This design was run with a modified .lib file in place of the original IHP SG13G2 PDK's. Gate delays, capacitances and power were changed (see the excerpt below), so these are not the results of the original IHP SG13G2. The PDK's .lef, .gds and wire RC files are unchanged.

--- config.mk ---
export PLATFORM = ihp-sg13g2
export DESIGN_NAME = fetch
export DESIGN_NICKNAME = d
export VERILOG_FILES = /design/src/rtl/fetch_pkg.sv /design/src/rtl/fetch_pc_next_mux.sv /design/src/rtl/fetch.sv
export SDC_FILE = /design/constraint.sdc
export NUM_CORES = 1
export LEC_CHECK = 0
export BUFFER_PORTS_ARGS = -buffer_cell sg13g2_buf_2
export CORE_AREA = 20 20 83 86
export DETAILED_ROUTE_END_ITERATION = 12
export DIE_AREA = 0 0 103 106
export GPL_TIMING_DRIVEN = 0
export LIB_FILES = /design/modified/sg13g2_stdcell_typ_1p20V_25C.lib
export PLACE_DENSITY = 0.68
export SLEW_MARGIN = 20
export SYNTH_ARGS = -nofsm -noshare
export SYNTH_HDL_FRONTEND = slang
export SYNTH_HIERARCHICAL = 1
export SYNTH_SLANG_ARGS = --single-unit
--- constraint.sdc ---
create_clock -name clock -period 2.8 [get_ports clock]
set_input_delay 0.56 -clock clock [delete_from_list [all_inputs] [get_ports clock]]
set_output_delay 0.56 -clock clock [all_outputs]
set_load 0.05 [all_outputs]
--- src/rtl/fetch_pkg.sv ---
`default_nettype none
// ============================================================================
// Module   : fetch_pkg
// Purpose  : Shared constants for the instruction-fetch PC stage: default
//            address width, reset PC, sequential step size and the encoding
//            of the next-PC select input.
// Ports    : none (package)
// Revision : 1.0 - initial release
// ============================================================================
package fetch_pkg;

  // Default geometry of the program counter.
  localparam int unsigned FETCH_ADDRESS_BITS = 16;
  localparam int unsigned FETCH_RESET_PC     = 0;
  localparam int unsigned FETCH_PC_STEP      = 4;

  // Encoding of next_PC_select.
  localparam logic SEL_SEQ    = 1'b0;
  localparam logic SEL_TARGET = 1'b1;

  // A target is misaligned when it is not on a 4-byte instruction boundary.
  function automatic logic is_misaligned(input logic [1:0] low_bits);
    return (low_bits != 2'b00);
  endfunction

endpackage : fetch_pkg
`default_nettype wire

--- src/rtl/fetch_pc_next_mux.sv ---
`default_nettype none
// ============================================================================
// Module   : pc_next_mux
// Purpose  : Combinational next-PC selection: either the current PC advanced
//            by PC_STEP (wrapping modulo 2^ADDRESS_BITS) or the redirect
//            target, passed through unmodified.
// Ports    : pc        - current PC register value
//            select    - SEL_SEQ / SEL_TARGET
//            target_pc - redirect address
//            next_pc   - value the PC register loads on the next edge
// Revision : 1.0 - initial release
// ============================================================================
module pc_next_mux
  import fetch_pkg::*;
#(
  parameter int unsigned ADDRESS_BITS = FETCH_ADDRESS_BITS,
  parameter int unsigned PC_STEP      = FETCH_PC_STEP
) (
  input  logic [ADDRESS_BITS-1:0] pc,
  input  logic                    select,
  input  logic [ADDRESS_BITS-1:0] target_pc,
  output logic [ADDRESS_BITS-1:0] next_pc
);

  localparam logic [ADDRESS_BITS-1:0] STEP = ADDRESS_BITS'(PC_STEP);

  // The sum is kept at ADDRESS_BITS so overflow simply wraps with no carry.
  logic [ADDRESS_BITS-1:0] seq_pc;
  assign seq_pc = pc + STEP;

  always_comb begin
    next_pc = seq_pc;
    if (select == SEL_TARGET) begin
      next_pc = target_pc;
    end
  end

endmodule : pc_next_mux
`default_nettype wire

--- src/rtl/fetch.sv ---
`default_nettype none
// ============================================================================
// Module   : fetch
// Purpose  : Instruction-fetch program-counter stage. Holds the PC register,
//            advances it by PC_STEP each clock or loads a redirect target
//            when next_PC_select is high. PC is a pure register output.
// Ports    : clock          - system clock, rising-edge active
//            reset          - asynchronous active-low reset
//            next_PC_select - 0: sequential, 1: load target_PC
//            target_PC      - redirect address
//            PC             - current fetch address
//            misaligned_target - (FETCH_MISALIGN_CHECK_EN only) high for one
//                             cycle after a redirect to a target whose low
//                             two bits are non-zero
// Config   : define FETCH_MISALIGN_CHECK_EN to add misaligned_target.
// Revision : 1.0 - initial release
// ============================================================================
module fetch
  import fetch_pkg::*;
#(
  parameter int unsigned ADDRESS_BITS = FETCH_ADDRESS_BITS,
  parameter int unsigned RESET_PC     = FETCH_RESET_PC,
  parameter int unsigned PC_STEP      = FETCH_PC_STEP
) (
  input  logic                    clock,
  input  logic                    reset,
  input  logic                    next_PC_select,
  input  logic [ADDRESS_BITS-1:0] target_PC,
  output logic [ADDRESS_BITS-1:0] PC
`ifdef FETCH_MISALIGN_CHECK_EN
  ,
  output logic                    misaligned_target
`endif
);

  localparam logic [ADDRESS_BITS-1:0] RESET_PC_W = ADDRESS_BITS'(RESET_PC);

  logic [ADDRESS_BITS-1:0] next_pc;

  pc_next_mux #(
    .ADDRESS_BITS (ADDRESS_BITS),
    .PC_STEP      (PC_STEP)
  ) u_pc_next_mux (
    .pc        (PC),
    .select    (next_PC_select),
    .target_pc (target_PC),
    .next_pc   (next_pc)
  );

  // Reset acts immediately; any redirect presented during reset is dropped
  // because nothing is latched while reset is low.
  always_ff @(posedge clock or negedge reset) begin
    if (!reset) begin
      PC <= RESET_PC_W;
    end else begin
      PC <= next_pc;
    end
  end

`ifdef FETCH_MISALIGN_CHECK_EN
  // Flag reflects only the most recent edge: set by a misaligned redirect,
  // cleared by every other edge including sequential ones.
  always_ff @(posedge clock or negedge reset) begin
    if (!reset) begin
      misaligned_target <= 1'b0;
    end else begin
      misaligned_target <= (next_PC_select == SEL_TARGET) &&
                           is_misaligned(target_PC[1:0]);
    end
  end
`endif

endmodule : fetch
`default_nettype wire

--- ihp-sg13g2_excerpts/config.mk ---
# From ihp-sg13g2/config.mk (excerpt)
# A value set with ?= is a default, which the design's own settings replace.
export DONT_USE_CELLS += \
sg13g2_lgcp_1 \
sg13g2_sighold \
sg13g2_slgcp_1 \
sg13g2_dfrbp_2
export IO_PLACER_V ?= Metal2
export IO_PLACER_H ?= Metal3
export CORE_MARGIN ?= 17.5
export PLACE_DENSITY ?= 0.65
export MIN_ROUTING_LAYER    ?= Metal2
export MAX_ROUTING_LAYER    ?= Metal5
--- ihp-sg13g2_excerpts/tech.lef ---
# From ihp-sg13g2/lef/sg13g2_tech.lef (excerpt)
LAYER Metal2
  TYPE ROUTING ;
  DIRECTION VERTICAL ;
  PITCH 0.48 ;
  WIDTH 0.20 ;
END Metal2
LAYER Metal3
  TYPE ROUTING ;
  DIRECTION HORIZONTAL ;
  PITCH 0.42 ;
  WIDTH 0.20 ;
END Metal3
LAYER Metal4
  TYPE ROUTING ;
  DIRECTION VERTICAL ;
  PITCH 0.48 ;
  WIDTH 0.20 ;
END Metal4
LAYER Metal5
  TYPE ROUTING ;
  DIRECTION HORIZONTAL ;
  PITCH 0.42 ;
  WIDTH 0.20 ;
END Metal5
# From ihp-sg13g2/lef/sg13g2_stdcell.lef (excerpt)
SITE CoreSite
  CLASS CORE ;
  SIZE 0.48 BY 3.78 ;
END CoreSite
--- ihp-sg13g2_excerpts/setRC.tcl ---
# From ihp-sg13g2/setRC.tcl (excerpt)
# kohm/um and pF/um, for estimates until the routed wires are extracted.
set_layer_rc -layer Metal2 -resistance 2.53519E-03 -capacitance 1.69121E-04
set_layer_rc -layer Metal3 -resistance 1.54329E-03 -capacitance 1.82832E-04
set_layer_rc -layer Metal4 -resistance 6.31424E-04 -capacitance 1.66454E-04
set_layer_rc -layer Metal5 -resistance 6.84051E-04 -capacitance 8.57431E-05
set_wire_rc -signal -resistance 2.07259E-03 -capacitance 1.73072E-04
set_wire_rc -clock -resistance 2.48603E-03 -capacitance 1.44812E-04
--- ihp-sg13g2_excerpts/modified/cells.lib ---
/* modified .lib (not the original values) */
/* An excerpt, not the whole library; the values are the modified ones that the flow read. It holds,
   for a selection of cell families, the type with the most instances after synthesis of the first
   run. It also covers part of the worst setup path after synthesis of the first run. Delay tables
   are given for some arcs of that path, cut to the rows and columns near its slews and loads. Where
   several tables fit an arc's edges, the slowest sets its delay; tables that set no delay on this
   path are left out. The other tables are samples, cut to their first index points. Other cells,
   attributes and tables are omitted. */
/* /design/modified/sg13g2_stdcell_typ_1p20V_25C.lib (modified) */
library (sg13g2_stdcell_typ_1p20V_25C) {
  delay_model : table_lookup;
  capacitive_load_unit (1,pf);
  leakage_power_unit : "1pW";
  time_unit : "1ns";
  voltage_unit : "1V";
  nom_voltage : 1.2;
  power_lut_template (POWER_7x7ds1) {
    variable_1 : input_transition_time;
    variable_2 : total_output_net_capacitance;
  }
  lu_table_template (TIMING_DELAY_7x7ds1) {
    variable_1 : input_net_transition;
    variable_2 : total_output_net_capacitance;
  }
  power_lut_template (passive_POWER_7x1ds1) {
    variable_1 : input_transition_time;
  }
  cell (sg13g2_buf_1) {
    area : 7.2576;
    cell_leakage_power : 180.92;
    pin (X) {
      direction : "output";
      function : "A";
    }
    pin (A) {
      direction : "input";
      capacitance : 0.00242183;
    }
  }
  cell (sg13g2_buf_4) {
    area : 14.5152;
    pin (X) {
      direction : "output";
      function : "A";
      timing () {
        related_pin : "A";
        timing_sense : positive_unate;
        timing_type : combinational;
        cell_fall (TIMING_DELAY_7x7ds1) {
          index_1 ("0.0966, 0.174");
          index_2 ("0.001, 0.0936");
          values ( \
            "0.130797, 0.216222", \
            "0.163128, 0.251286" \
          );
        }
      }
    }
    pin (A) {
      direction : "input";
      capacitance : 0.0039613;
    }
  }
  cell (sg13g2_dfrbpq_1) {
    area : 48.9888;
    cell_leakage_power : 597.304;
    pin (Q) {
      direction : "output";
      function : "IQ";
      timing () {
        related_pin : "CLK";
        timing_sense : non_unate;
        timing_type : rising_edge;
        cell_rise (TIMING_DELAY_7x7ds1) {
          index_1 ("0.0186, 0.0966, 0.174");
          index_2 ("0.039, 0.0648");
          values ( \
            "0.262223, 0.333375", \
            "0.300103, 0.3709", \
            "0.325384, 0.39617" \
          );
        }
      }
    }
    pin (CLK) {
      direction : "input";
      capacitance : 0.00265889;
      internal_power () {
        rise_power (passive_POWER_7x1ds1) {
          index_1 ("0.0186, 0.0966");
          values ( \
            "0.00972118, 0.00938124" \
          );
        }
      }
    }
    pin (D) {
      direction : "input";
      capacitance : 0.00136284;
    }
    pin (RESET_B) {
      direction : "input";
      capacitance : 0.00488319;
    }
    ff (IQ,IQN) {
      clear : "RESET_B'";
      clocked_on : "CLK";
      next_state : "D";
    }
  }
  cell (sg13g2_inv_1) {
    area : 5.4432;
    cell_leakage_power : 80.0141;
    pin (Y) {
      direction : "output";
      function : "!(A)";
      timing () {
        related_pin : "A";
        timing_sense : negative_unate;
        timing_type : combinational;
        cell_rise (TIMING_DELAY_7x7ds1) {
          index_1 ("0.0186, 0.0966");
          index_2 ("0.001, 0.0234");
          values ( \
            "0.0222099, 0.0916887", \
            "0.0430201, 0.137569" \
          );
        }
      }
    }
    pin (A) {
      direction : "input";
      capacitance : 0.00278143;
    }
  }
  cell (sg13g2_mux2_1) {
    area : 18.144;
    cell_leakage_power : 428.63;
    pin (X) {
      direction : "output";
      function : "(!S*A0)+(S*A1)";
      timing () {
        related_pin : "A0";
        timing_sense : positive_unate;
        timing_type : combinational;
        cell_rise (TIMING_DELAY_7x7ds1) {
          index_1 ("0.0186, 0.0966");
          index_2 ("0.001, 0.0234, 0.039");
          values ( \
            "0.093315, 0.176728, 0.229158", \
            "0.135262, 0.219067, 0.271612" \
          );
        }
      }
    }
    pin (A0) {
      direction : "input";
      capacitance : 0.00214102;
    }
    pin (A1) {
      direction : "input";
      capacitance : 0.00222115;
    }
    pin (S) {
      direction : "input";
      capacitance : 0.00388874;
    }
  }
  cell (sg13g2_nand2_1) {
    area : 7.2576;
    cell_leakage_power : 120.243;
    pin (Y) {
      direction : "output";
      function : "!(A*B)";
      internal_power () {
        related_pin : "B";
        rise_power (POWER_7x7ds1) {
          index_1 ("0.0186, 0.0966, 0.174");
          index_2 ("0.001, 0.0234, 0.039");
          values ( \
            "0.00151534, 0.00162995, 0.00161078", \
            "0.00139683, 0.0015242, 0.00152824", \
            "0.00148721, 0.0014763, 0.00150512" \
          );
        }
      }
    }
    pin (A) {
      direction : "input";
      capacitance : 0.00207787;
    }
    pin (B) {
      direction : "input";
      capacitance : 0.00214425;
    }
  }
  cell (sg13g2_nand4_1) {
    area : 10.8864;
    pin (Y) {
      direction : "output";
      function : "!(A*B*C*D)";
      timing () {
        related_pin : "D";
        timing_sense : negative_unate;
        timing_type : combinational;
        cell_fall (TIMING_DELAY_7x7ds1) {
          index_1 ("0.174, 0.3294");
          index_2 ("0.001, 0.0234, 0.039");
          values ( \
            "0.170775, 0.423139, 0.589793", \
            "0.205862, 0.47792, 0.648765" \
          );
        }
      }
    }
    pin (A) {
      direction : "input";
      capacitance : 0.00206714;
    }
    pin (B) {
      direction : "input";
      capacitance : 0.00216744;
    }
    pin (C) {
      direction : "input";
      capacitance : 0.00218093;
    }
    pin (D) {
      direction : "input";
      capacitance : 0.00215952;
    }
  }
  cell (sg13g2_nor3_1) {
    area : 9.072;
    cell_leakage_power : 129.314;
    pin (Y) {
      direction : "output";
      function : "!(A+B+C)";
    }
    pin (A) {
      direction : "input";
      capacitance : 0.00222813;
    }
    pin (B) {
      direction : "input";
      capacitance : 0.00223647;
    }
    pin (C) {
      direction : "input";
      capacitance : 0.00214508;
    }
  }
  cell (sg13g2_nor4_2) {
    area : 21.7728;
    pin (Y) {
      direction : "output";
      function : "!(A+B+C+D)";
      timing () {
        related_pin : "B";
        timing_sense : negative_unate;
        timing_type : combinational;
        cell_rise (TIMING_DELAY_7x7ds1) {
          index_1 ("0.0186, 0.0966, 0.174");
          index_2 ("0.001, 0.0468");
          values ( \
            "0.107466, 0.385021", \
            "0.13309, 0.411987", \
            "0.149767, 0.433433" \
          );
        }
      }
    }
    pin (A) {
      direction : "input";
      capacitance : 0.00426157;
    }
    pin (B) {
      direction : "input";
      capacitance : 0.0042307;
    }
    pin (C) {
      direction : "input";
      capacitance : 0.00419732;
    }
    pin (D) {
      direction : "input";
      capacitance : 0.00409514;
    }
  }
  cell (sg13g2_o21ai_1) {
    area : 9.072;
    cell_leakage_power : 231.751;
    pin (Y) {
      direction : "output";
      function : "!((A1+A2)*B1)";
      timing () {
        related_pin : "A1";
        timing_sense : negative_unate;
        timing_type : combinational;
        cell_rise (TIMING_DELAY_7x7ds1) {
          index_1 ("0.0186, 0.0966");
          index_2 ("0.001, 0.0234, 0.039");
          values ( \
            "0.0721888, 0.241517, 0.357463", \
            "0.102976, 0.276515, 0.392766" \
          );
        }
      }
    }
    pin (A1) {
      direction : "input";
      capacitance : 0.00266352;
    }
    pin (A2) {
      direction : "input";
      capacitance : 0.00263907;
    }
    pin (B1) {
      direction : "input";
      capacitance : 0.00253561;
    }
  }
  cell (sg13g2_xnor2_1) {
    area : 14.5152;
    cell_leakage_power : 245.406;
    pin (Y) {
      direction : "output";
      function : "!(A^B)";
      internal_power () {
        related_pin : "B";
        rise_power (POWER_7x7ds1) {
          index_1 ("0.0186, 0.0966");
          index_2 ("0.001, 0.0234");
          values ( \
            "0.0046137, 0.00459453", \
            "0.00441813, 0.00450957" \
          );
        }
      }
    }
    pin (A) {
      direction : "input";
      capacitance : 0.00556557;
    }
    pin (B) {
      direction : "input";
      capacitance : 0.00503743;
    }
  }
  cell (sg13g2_xor2_1) {
    area : 14.5152;
    pin (X) {
      direction : "output";
      function : "(A^B)";
      timing () {
        related_pin : "B";
        timing_sense : positive_unate;
        timing_type : combinational;
        when : "!A";
        cell_rise (TIMING_DELAY_7x7ds1) {
          index_1 ("0.0966, 0.174");
          index_2 ("0.001, 0.0234, 0.039");
          values ( \
            "0.145461, 0.324465, 0.447249", \
            "0.174631, 0.353739, 0.476508" \
          );
        }
      }
    }
    pin (A) {
      direction : "input";
      capacitance : 0.00568782;
    }
    pin (B) {
      direction : "input";
      capacitance : 0.00508425;
    }
  }
}
# results with the modified .lib
== Word level (Yosys, flattened, before mapping) ==
Cells that the tools add are included.

* Output and inout port bits: 16
* Input port bits: 19
* Memories: 0
* ROM bits: 0
* Bits in registers: 16
* Latch bits: 0
* Memory bits (writable): 0

* $mul: 0
* Add/sub/neg operators: 1
* Reductions and logical operators: 0
* Equal/unequal tests: 0
* Bitwise operators: 0
* Shift-type cells: 0
* Order comparisons: 0
* Multiplexer cells: 1
* Divide/modulo/power cells: 0

{| class="wikitable"
|+ Operators with widths
! kind !! count
|-
| 16-bit by 3-bit adder with 16-bit output (second input constant) || 1
|-
| 16-bit two-way mux || 1
|}

== Longest topological paths before layout ==
Gate-level depths: netlist of the first run.

* Depth in word-level cells: 2
* Depth in mapped cells: 5

== Cells and area by module ==
Netlist of the first run, hierarchy kept.

{| class="wikitable"
|+ By module, submodules not included
! module !! area an instance (sq um) !! cells each !! seq. area each (sq um) !! times used
|-
| fetch || 783.8 || 16 || 783.8 || 1
|-
| pc_next_mux || 678.6 || 66 || 0.0 || 1
|}

== Worst setup path after synthesis of the first run ==
Ideal clock, no wire load.

* Kind: register -> register
* Start: register PC[3]
* End: register PC[14]
* Path slack: 1,517 ps
* Buffers on the path: 1
* Setup time: 118 ps
* Cell stages (with the launch flop): 6
* Period minus slack after synthesis: 1,283 ps
* Arrival: 1,165 ps
* Cells stage by stage: dfrbpq_1 nand4_1 buf_4 nor4_2 xor2_1 mux2_1

* Longest elaborated chain between the ends: 2

{| class="wikitable"
|+ RTL lines
! what !! RTL line !! source
|-
| start: declaration || fetch.sv:29 || <nowiki>output logic [ADDRESS_BITS-1:0] PC</nowiki>
|-
| start signal: assignment || fetch.sv:56 || <nowiki>PC <= next_pc;</nowiki>
|-
| 16-bit by 3-bit adder with 16-bit output || fetch_pc_next_mux.sv:29 || <nowiki>assign seq_pc = pc + STEP;</nowiki>
|-
| 16-bit two-way mux || fetch_pc_next_mux.sv:33 || <nowiki>if (select == SEL_TARGET) begin</nowiki>
|-
| named net next_pc[14] || fetch.sv:38 || <nowiki>logic [ADDRESS_BITS-1:0] next_pc;</nowiki>
|}

The timed path passes the listed nets, and every way through them passes these cells.

== Final worst setup path of the first run ==
* Start: register PC[3]
* End: register PC[13]

Same word-level chain as after synthesis.

== The excerpt's cells in the synthesized netlist of the first run ==
{| class="wikitable"
|+ Cells by type
! library cell !! count !! area of all instances (sq um)
|-
| dfrbpq_1 || 16 || 783.8
|-
| nand2_1 || 15 || 108.9
|-
| o21ai_1 || 12 || 108.9
|-
| xnor2_1 || 10 || 145.2
|-
| mux2_1 || 4 || 72.6
|-
| nor3_1 || 4 || 36.3
|-
| inv_1 || 4 || 21.8
|-
| xor2_1 || 3 || 43.5
|-
| nand4_1 || 3 || 32.7
|-
| buf_1 || 3 || 21.8
|-
| nor4_2 || 1 || 21.8
|-
| buf_4 || 1 || 14.5
|-
| types not in the excerpt (3) || 6 || 50.8
|-
| all cells || 82 || 1,462.4
|}

== Worst setup path after synthesis of the first run, arc by arc ==
Ideal clock, no wire load.

* Kind: register -> register
* Clock arrival at the launching flip-flop: 0.0000 ns

{| class="wikitable"
|+ Arcs
! library cell !! timing arc !! edges !! input slew (ns) !! fanout !! load capacitance (pF) !! cell delay (ns)
|-
| dfrbpq_1 || CLK -> Q || rise -> rise || 0.0000 || 5 || 0.0618 || 0.3160
|-
| nand4_1 || D -> Y || rise -> fall || 0.2543 || 1 || 0.0038 || 0.2216
|-
| buf_4 || A -> X || fall -> fall || 0.1584 || 10 || 0.0270 || 0.1812
|-
| nor4_2 || B -> Y || fall -> rise || 0.0527 || 1 || 0.0052 || 0.1440
|-
| xor2_1 || B -> X || rise -> rise || 0.1307 || 1 || 0.0022 || 0.1677
|-
| mux2_1 || A0 -> X || rise -> rise || 0.0924 || 1 || 0.0014 || 0.1343
|}

* Arrival: 1.1649 ns
* Data required time: 2.6823 ns
* Path slack: 1.5174 ns

# results with the modified .lib
==> impl_metrics.env, run 1 <==
export IMPL_status="finished clean"
export IMPL_fin_crit_sh=0.484
export IMPL_whs_path_depth=1
export IMPL_crit_fanout=8
export IMPL_metal4_length_um=22
export IMPL_gp_congestion=0.520
export IMPL_drv_cap=0
export IMPL_worstPathArrival_ns=1.49
export IMPL_worst_slack_ns=1.45
export IMPL_cp_depth=6
export IMPL_crit_type="reg -> reg"
export IMPL_r2r_cells=6
export IMPL_antenna_found_initial=0
export IMPL_synth_top_area_share=0.536
export IMPL_dp_hpwl_mm=2.54
export IMPL_synth_fp_nets=101
export IMPL_path_cells="nand4_1, buf_4, buf_1, nor3_1, xnor2_1, mux2_1"
export IMPL_nets=147
export IMPL_postCtsSetupRepairBufs=0
export IMPL_rrSetupSlack_ns=1.45
export IMPL_die_h_um=106
export IMPL_wl_metal2_mm=1.72
export IMPL_p_leak_nw=136
export IMPL_p_sw_uw=126
export IMPL_wl_per_cell_um=25.0
export IMPL_critPathRequiredTime_ns=2.93
export IMPL_instances_no_fill=126
export IMPL_worstReg2RegEnd="PC[13]"
export IMPL_core_um2=3770
export IMPL_crit_buf_inv=2
export IMPL_die_x_um=103
export IMPL_regMostFlops="PC"
export IMPL_n_antenna_cell=0
export IMPL_grt_pass1_vias=756
export IMPL_drv_fanout=0
export IMPL_rsz0062_at_grt="false"
export IMPL_ios=35
export IMPL_initial_core_util=0.387
export IMPL_route_metal3_wl_mm=1.41
export IMPL_power_internal_uw=356
export IMPL_ys_warn_count=4
export IMPL_cts_htree_levels=2
export IMPL_slew_limit_headroom=0.878
export IMPL_synth_top_area_cell="dfrbpq_1"
export IMPL_drt_iter0_markers=53
export IMPL_drt_wl_total_mm=3.15
export IMPL_dp_cells=121
export IMPL_vias=672
export IMPL_max_stage_delay_ns=0.24
export IMPL_path_delay_family="simple AND/OR/NAND/NOR gates"
export IMPL_seq_area_frac_synth=0.536
export IMPL_cts_tree="built"
export IMPL_slew_violations=0
export IMPL_yosys_top_cells_count="16 x dfrbpq_1, 15 x nand2_1, 12 x o21ai_1"
export IMPL_area_growth_pct=26.6
export IMPL_max_clock_path_buffers=2
export IMPL_hp_class="reg -> reg"
export IMPL_power_density_nw_per_um2=261
export IMPL_p_seq_frac=0.633
export IMPL_finalSetupViolations=0
export IMPL_hold_buffers=0
export IMPL_dieArea_um2=10900
export IMPL_hold_end="PC[0]"
export IMPL_ys_seq_elements=16
export IMPL_fin_crit_ns=1.35
export IMPL_clkLatencyLatePin_ns=0.25
export IMPL_total_power_uw=483
export IMPL_grt_max_degree=9
export IMPL_cts_buffers=5
export IMPL_cts_sinks=16
export IMPL_holdCritStartpoint="PC[0]"
export IMPL_fin_setup_tns_ns=0
export IMPL_drive_above_1_share=0.317
export IMPL_cts_root_buf="buf_2"
export IMPL_path_clk_slew_ns=0.06
export IMPL_yosysMostFrequentCell="dfrbpq_1"
export IMPL_post_cts_resized=0
export IMPL_final_util=0.490
export IMPL_hold_viol=0
export IMPL_via_per_inst=5.33
export IMPL_largest_reg_flops=16
export IMPL_fillers=232
export IMPL_p_sw_frac=0.262
export IMPL_n_tap_cell=0
export IMPL_drc_errors=0
export IMPL_synth_cell_types=15
export IMPL_clock_skew_ns=0.00912
export IMPL_largestRegisters="PC (16)"
export IMPL_pwr_share_clk=0.170
export IMPL_worst_pin_slew_ns=0.306
export IMPL_syn_inst=82
export IMPL_fmax_ghz=0.739
export IMPL_cpMaxStageDelayCell="dfrbpq_1"
export IMPL_synth_area_top_cells="dfrbpq_1 54%, xnor2_1 9.9%, nand2_1 7.4%"
export IMPL_rows=16
export IMPL_avgSynthCellArea_um2=17.8
export IMPL_pwr_share_comb=0.197
export IMPL_rr_startpoint="PC[3]"
export IMPL_drtPass1Iterations=4
export IMPL_crit_path_end_kind="flip-flop"
export IMPL_start_kind="flip-flop"
export IMPL_portBuffers=33
export IMPL_ir_drop_uv=3620
export IMPL_track_usage=0.0446
export IMPL_grt_ovfl_total=0
export IMPL_preCtsSetupSlack_ns=1.23
export IMPL_grt_pass1_wl_mm=4.98
export IMPL_netlist_area_um2=1460
export IMPL_ant_nets=0
export IMPL_ys_flop_type="dfrbpq_1"
cell families after synthesis:
kind of cell / after synthesis / share of synthesized area
simple gates: 29 / 0.171
flops: 16 / 0.536
xor+xnor: 13 / 0.129
compound gates: 12 / 0.0744
buf+inv: 8 / 0.0397
mux: 4 / 0.0496
power groups by stage:
stage                     Combinational (mW)  Sequential [mW]  Clock [mW]
after floorplan                       0.0214            0.345           0
after global placement                0.0937            0.308           0
after detailed placement              0.0963            0.310           0
after CTS                             0.0965            0.306      0.0842
after global routing                   0.103            0.308      0.0922
final                                 0.0951            0.306      0.0818
metrics by stage:
step / area, um2 / hold WS [ns]
4_1_cts: 1850 / 0.348
6_report: 1850 / 0.343
5_1_grt: 1850 / 0.368
2_1_floorplan: 1460 / 0.477
3_5_place_dp: 1810 / 0.331
3_3_place_gp: 1760 / 0.329
worst max path at each step:
stage                   start     end
2_1_floorplan           PC[3]  PC[14]
3_5_place_dp   next_PC_select   PC[7]
4_1_cts                 PC[3]  PC[14]
6_report                PC[3]  PC[13]
5_1_grt                 PC[3]  PC[13]
3_3_place_gp   next_PC_select  PC[11]
per-layer routing:
layer	GRT usage	vias up	share of wire
Metal1	-	374	-
Metal2	0.120	292	0.55
Metal3	0.0668	6	0.45
Metal4	0	0	0.0070
Metal5	0	-	0
cell type report:
cell class                 instances  area, um2  area share
multi-input combinational         58        621       0.335
inverter                           4       21.8      0.0118
clock buffer                       5       45.4      0.0245
buffer                             4       36.3      0.0196
timing repair buffer              39        343       0.185
sequential                        16        784       0.424
layout by cell type (no fill, tap or decap):
master    count
buf_1         9
buf_2        38
buf_4         1
dfrbpq_1     16
inv_1         4
mux2_1        4
nand2_1      15
nand3_1       2
nand4_1       3
nor2_1        3
nor3_1        4
nor4_1        1
nor4_2        1
o21ai_1      12
xnor2_1      10
xor2_1        3
(Power assumes the default switching activity.)
==> run 2: changes to the inputs <==
--- a/config.mk
+++ b/config.mk
@@ -11,7 +11,7 @@
 export DIE_AREA = 0 0 103 106
 export GPL_TIMING_DRIVEN = 0
 export LIB_FILES = /design/modified/sg13g2_stdcell_typ_1p20V_25C.lib
-export PLACE_DENSITY = 0.68
+export PLACE_DENSITY = 0.7
 export SLEW_MARGIN = 20
 export SYNTH_ARGS = -nofsm -noshare
 export SYNTH_HDL_FRONTEND = slang
==> constraint.sdc (replaced) <==
create_clock -name clock -period 1.2 [get_ports clock]
set_input_delay 0.24 -clock clock [delete_from_list [all_inputs] [get_ports clock]]
set_output_delay 0.24 -clock clock [all_outputs]
set_load 0.05 [all_outputs]
# results with the modified .lib
==> impl_metrics.env, run 2 (same netlist as run 1, synthesis figures left out) <==
export IMPL_antenna_found_initial=0
export IMPL_cts_buffers=5
export IMPL_cts_sinks=16
export IMPL_die_h_um=106
export IMPL_finalSetupViolations=4
export IMPL_ios=35
export IMPL_largestRegisters="PC (16)"
export IMPL_hold_buffers=0
export IMPL_instances_no_fill=135
export IMPL_regMostFlops="PC"
export IMPL_worst_slack_ns=-0.0301
export IMPL_gp_congestion=0.556
export IMPL_hold_viol=0
export IMPL_crit_type="reg -> reg"
export IMPL_rsz0062_at_grt="true"
export IMPL_drtPass1Iterations=4
export IMPL_n_antenna_cell=0
export IMPL_critPathRequiredTime_ns=1.34
export IMPL_cts_tree="built"
export IMPL_slew_limit_headroom=0.874
export IMPL_grt_pass1_vias=798
export IMPL_portBuffers=33
export IMPL_drv_cap=0
export IMPL_via_per_inst=5.39
export IMPL_fillers=215
export IMPL_nets=153
export IMPL_hold_ws_ns=0.175
export IMPL_fmax_ghz=0.813
export IMPL_ir_drop_uv=6040
export IMPL_place_area_um2=1810
export IMPL_grt_max_degree=9
export IMPL_crit_fanout=3
export IMPL_initial_core_util=0.387
export IMPL_grt_pass1_wl_mm=5.16
export IMPL_clkLatencyLatePin_ns=0.25
export IMPL_p_leak_nw=133
export IMPL_n_tap_cell=0
export IMPL_path_clk_slew_ns=0.07
export IMPL_power_density_nw_per_um2=594
export IMPL_dieArea_um2=10900
export IMPL_drive_above_1_share=0.393
export IMPL_grt_ovfl_total=0
export IMPL_wl_per_cell_um=25.3
export IMPL_core_um2=3770
export IMPL_hp_class="in -> async"
export IMPL_worst_pin_slew_ns=0.316
export IMPL_violations="negative setup slack"
export IMPL_largest_reg_flops=16
export IMPL_fin_crit_ns=1.23
export IMPL_worstPathArrival_ns=1.37
export IMPL_dp_hpwl_mm=2.58
export IMPL_final_cell_mix="39 x buf_2, 15 x buf_1, 15 x nand2_1"
export IMPL_fin_area_um2=1990
export IMPL_cts_htree_levels=2
export IMPL_final_common_cell="buf_2"
export IMPL_track_usage=0.0453
export IMPL_die_x_um=103
export IMPL_clock_skew_ns=0.00929
export IMPL_fin_crit_sh=1.03
export IMPL_vias=727
export IMPL_drv_fanout=0
export IMPL_preCtsSetupSlack_ns=-0.109
export IMPL_max_clock_path_buffers=2
export IMPL_crit_path_end_kind="flip-flop"
export IMPL_drt_iter0_markers=32
export IMPL_slew_violations=0
export IMPL_dp_cells=121
export IMPL_start_kind="flip-flop"
export IMPL_area_growth_pct=36.2
export IMPL_rows=16
export IMPL_final_util=0.528
export IMPL_ant_nets=0
export IMPL_status="finished with violations"
export IMPL_drc_errors=0
export IMPL_cts_root_buf="buf_2"
export IMPL_drt_wl_total_mm=3.42
==> run 2: layer usage <==
layer,routed length [um],vias up,global-route usage
Metal5,0,-,0
Metal4,21,0,0
Metal3,1540,6,0.0734
Metal2,1860,329,0.114
Metal1,-,392,-
==> run 2: path summary, 6_finish.rpt <==
kind | start | endpoint | slack, ns | depth (start not counted)
max | PC[2] | PC[14] | -0.03 | 6
min | reset | PC[15] | 0.18 | 1
max reg2reg | PC[2] | PC[14] | -0.03 | 6
min reg2reg | PC[0] | PC[0] | 0.35 | 1
max in group asynchronous | reset | PC[5] | 0.24 | 3
min in group clock | target_PC[11] | PC[11] | 0.18 | 3
==> run 2: cell type report <==
cell class | instances | area [um2] | share of cell area
plain buffers | 4 | 36.3 | 0.0182
flip-flops and latches | 16 | 791 | 0.397
repair buffers | 45 | 412 | 0.207
multi-input cells | 58 | 664 | 0.333
clock buffers | 8 | 67.1 | 0.0337
inverters | 4 | 21.8 | 0.0109
==> run 2: through the flow <==
step                TNS (ns)  power [mW]
CTS                  -0.0287        1.18
floorplan                  0       0.861
global route          -0.552        1.23
detailed placement     -1.02       0.953
global placement           0       0.942
finish               -0.0568        1.18
==> run 2: what timing repair did <==
action / 4_1_cts / 5_1_grt
setup endpoints to repair: 5 / 8
resized for setup: 4 / 5
pin swaps: 4 / 8
setup buffers: 4 / 2
==> run 2: power breakdown <==
group / internal (mW) / switching (mW)
registers: 0.682 / 0.0277
clock network: 0.107 / 0.121
logic: 0.0796 / 0.165
total: 0.869 / 0.314
==> run 2: critical path, stage by stage, from the launching register on <==
cell and delay (ns):
dfrbpq_2 0.20, nand4_1 0.18, buf_4 0.16, buf_8 0.10, nor4_2 0.15, xor2_1 0.19
mux2_1 0.13
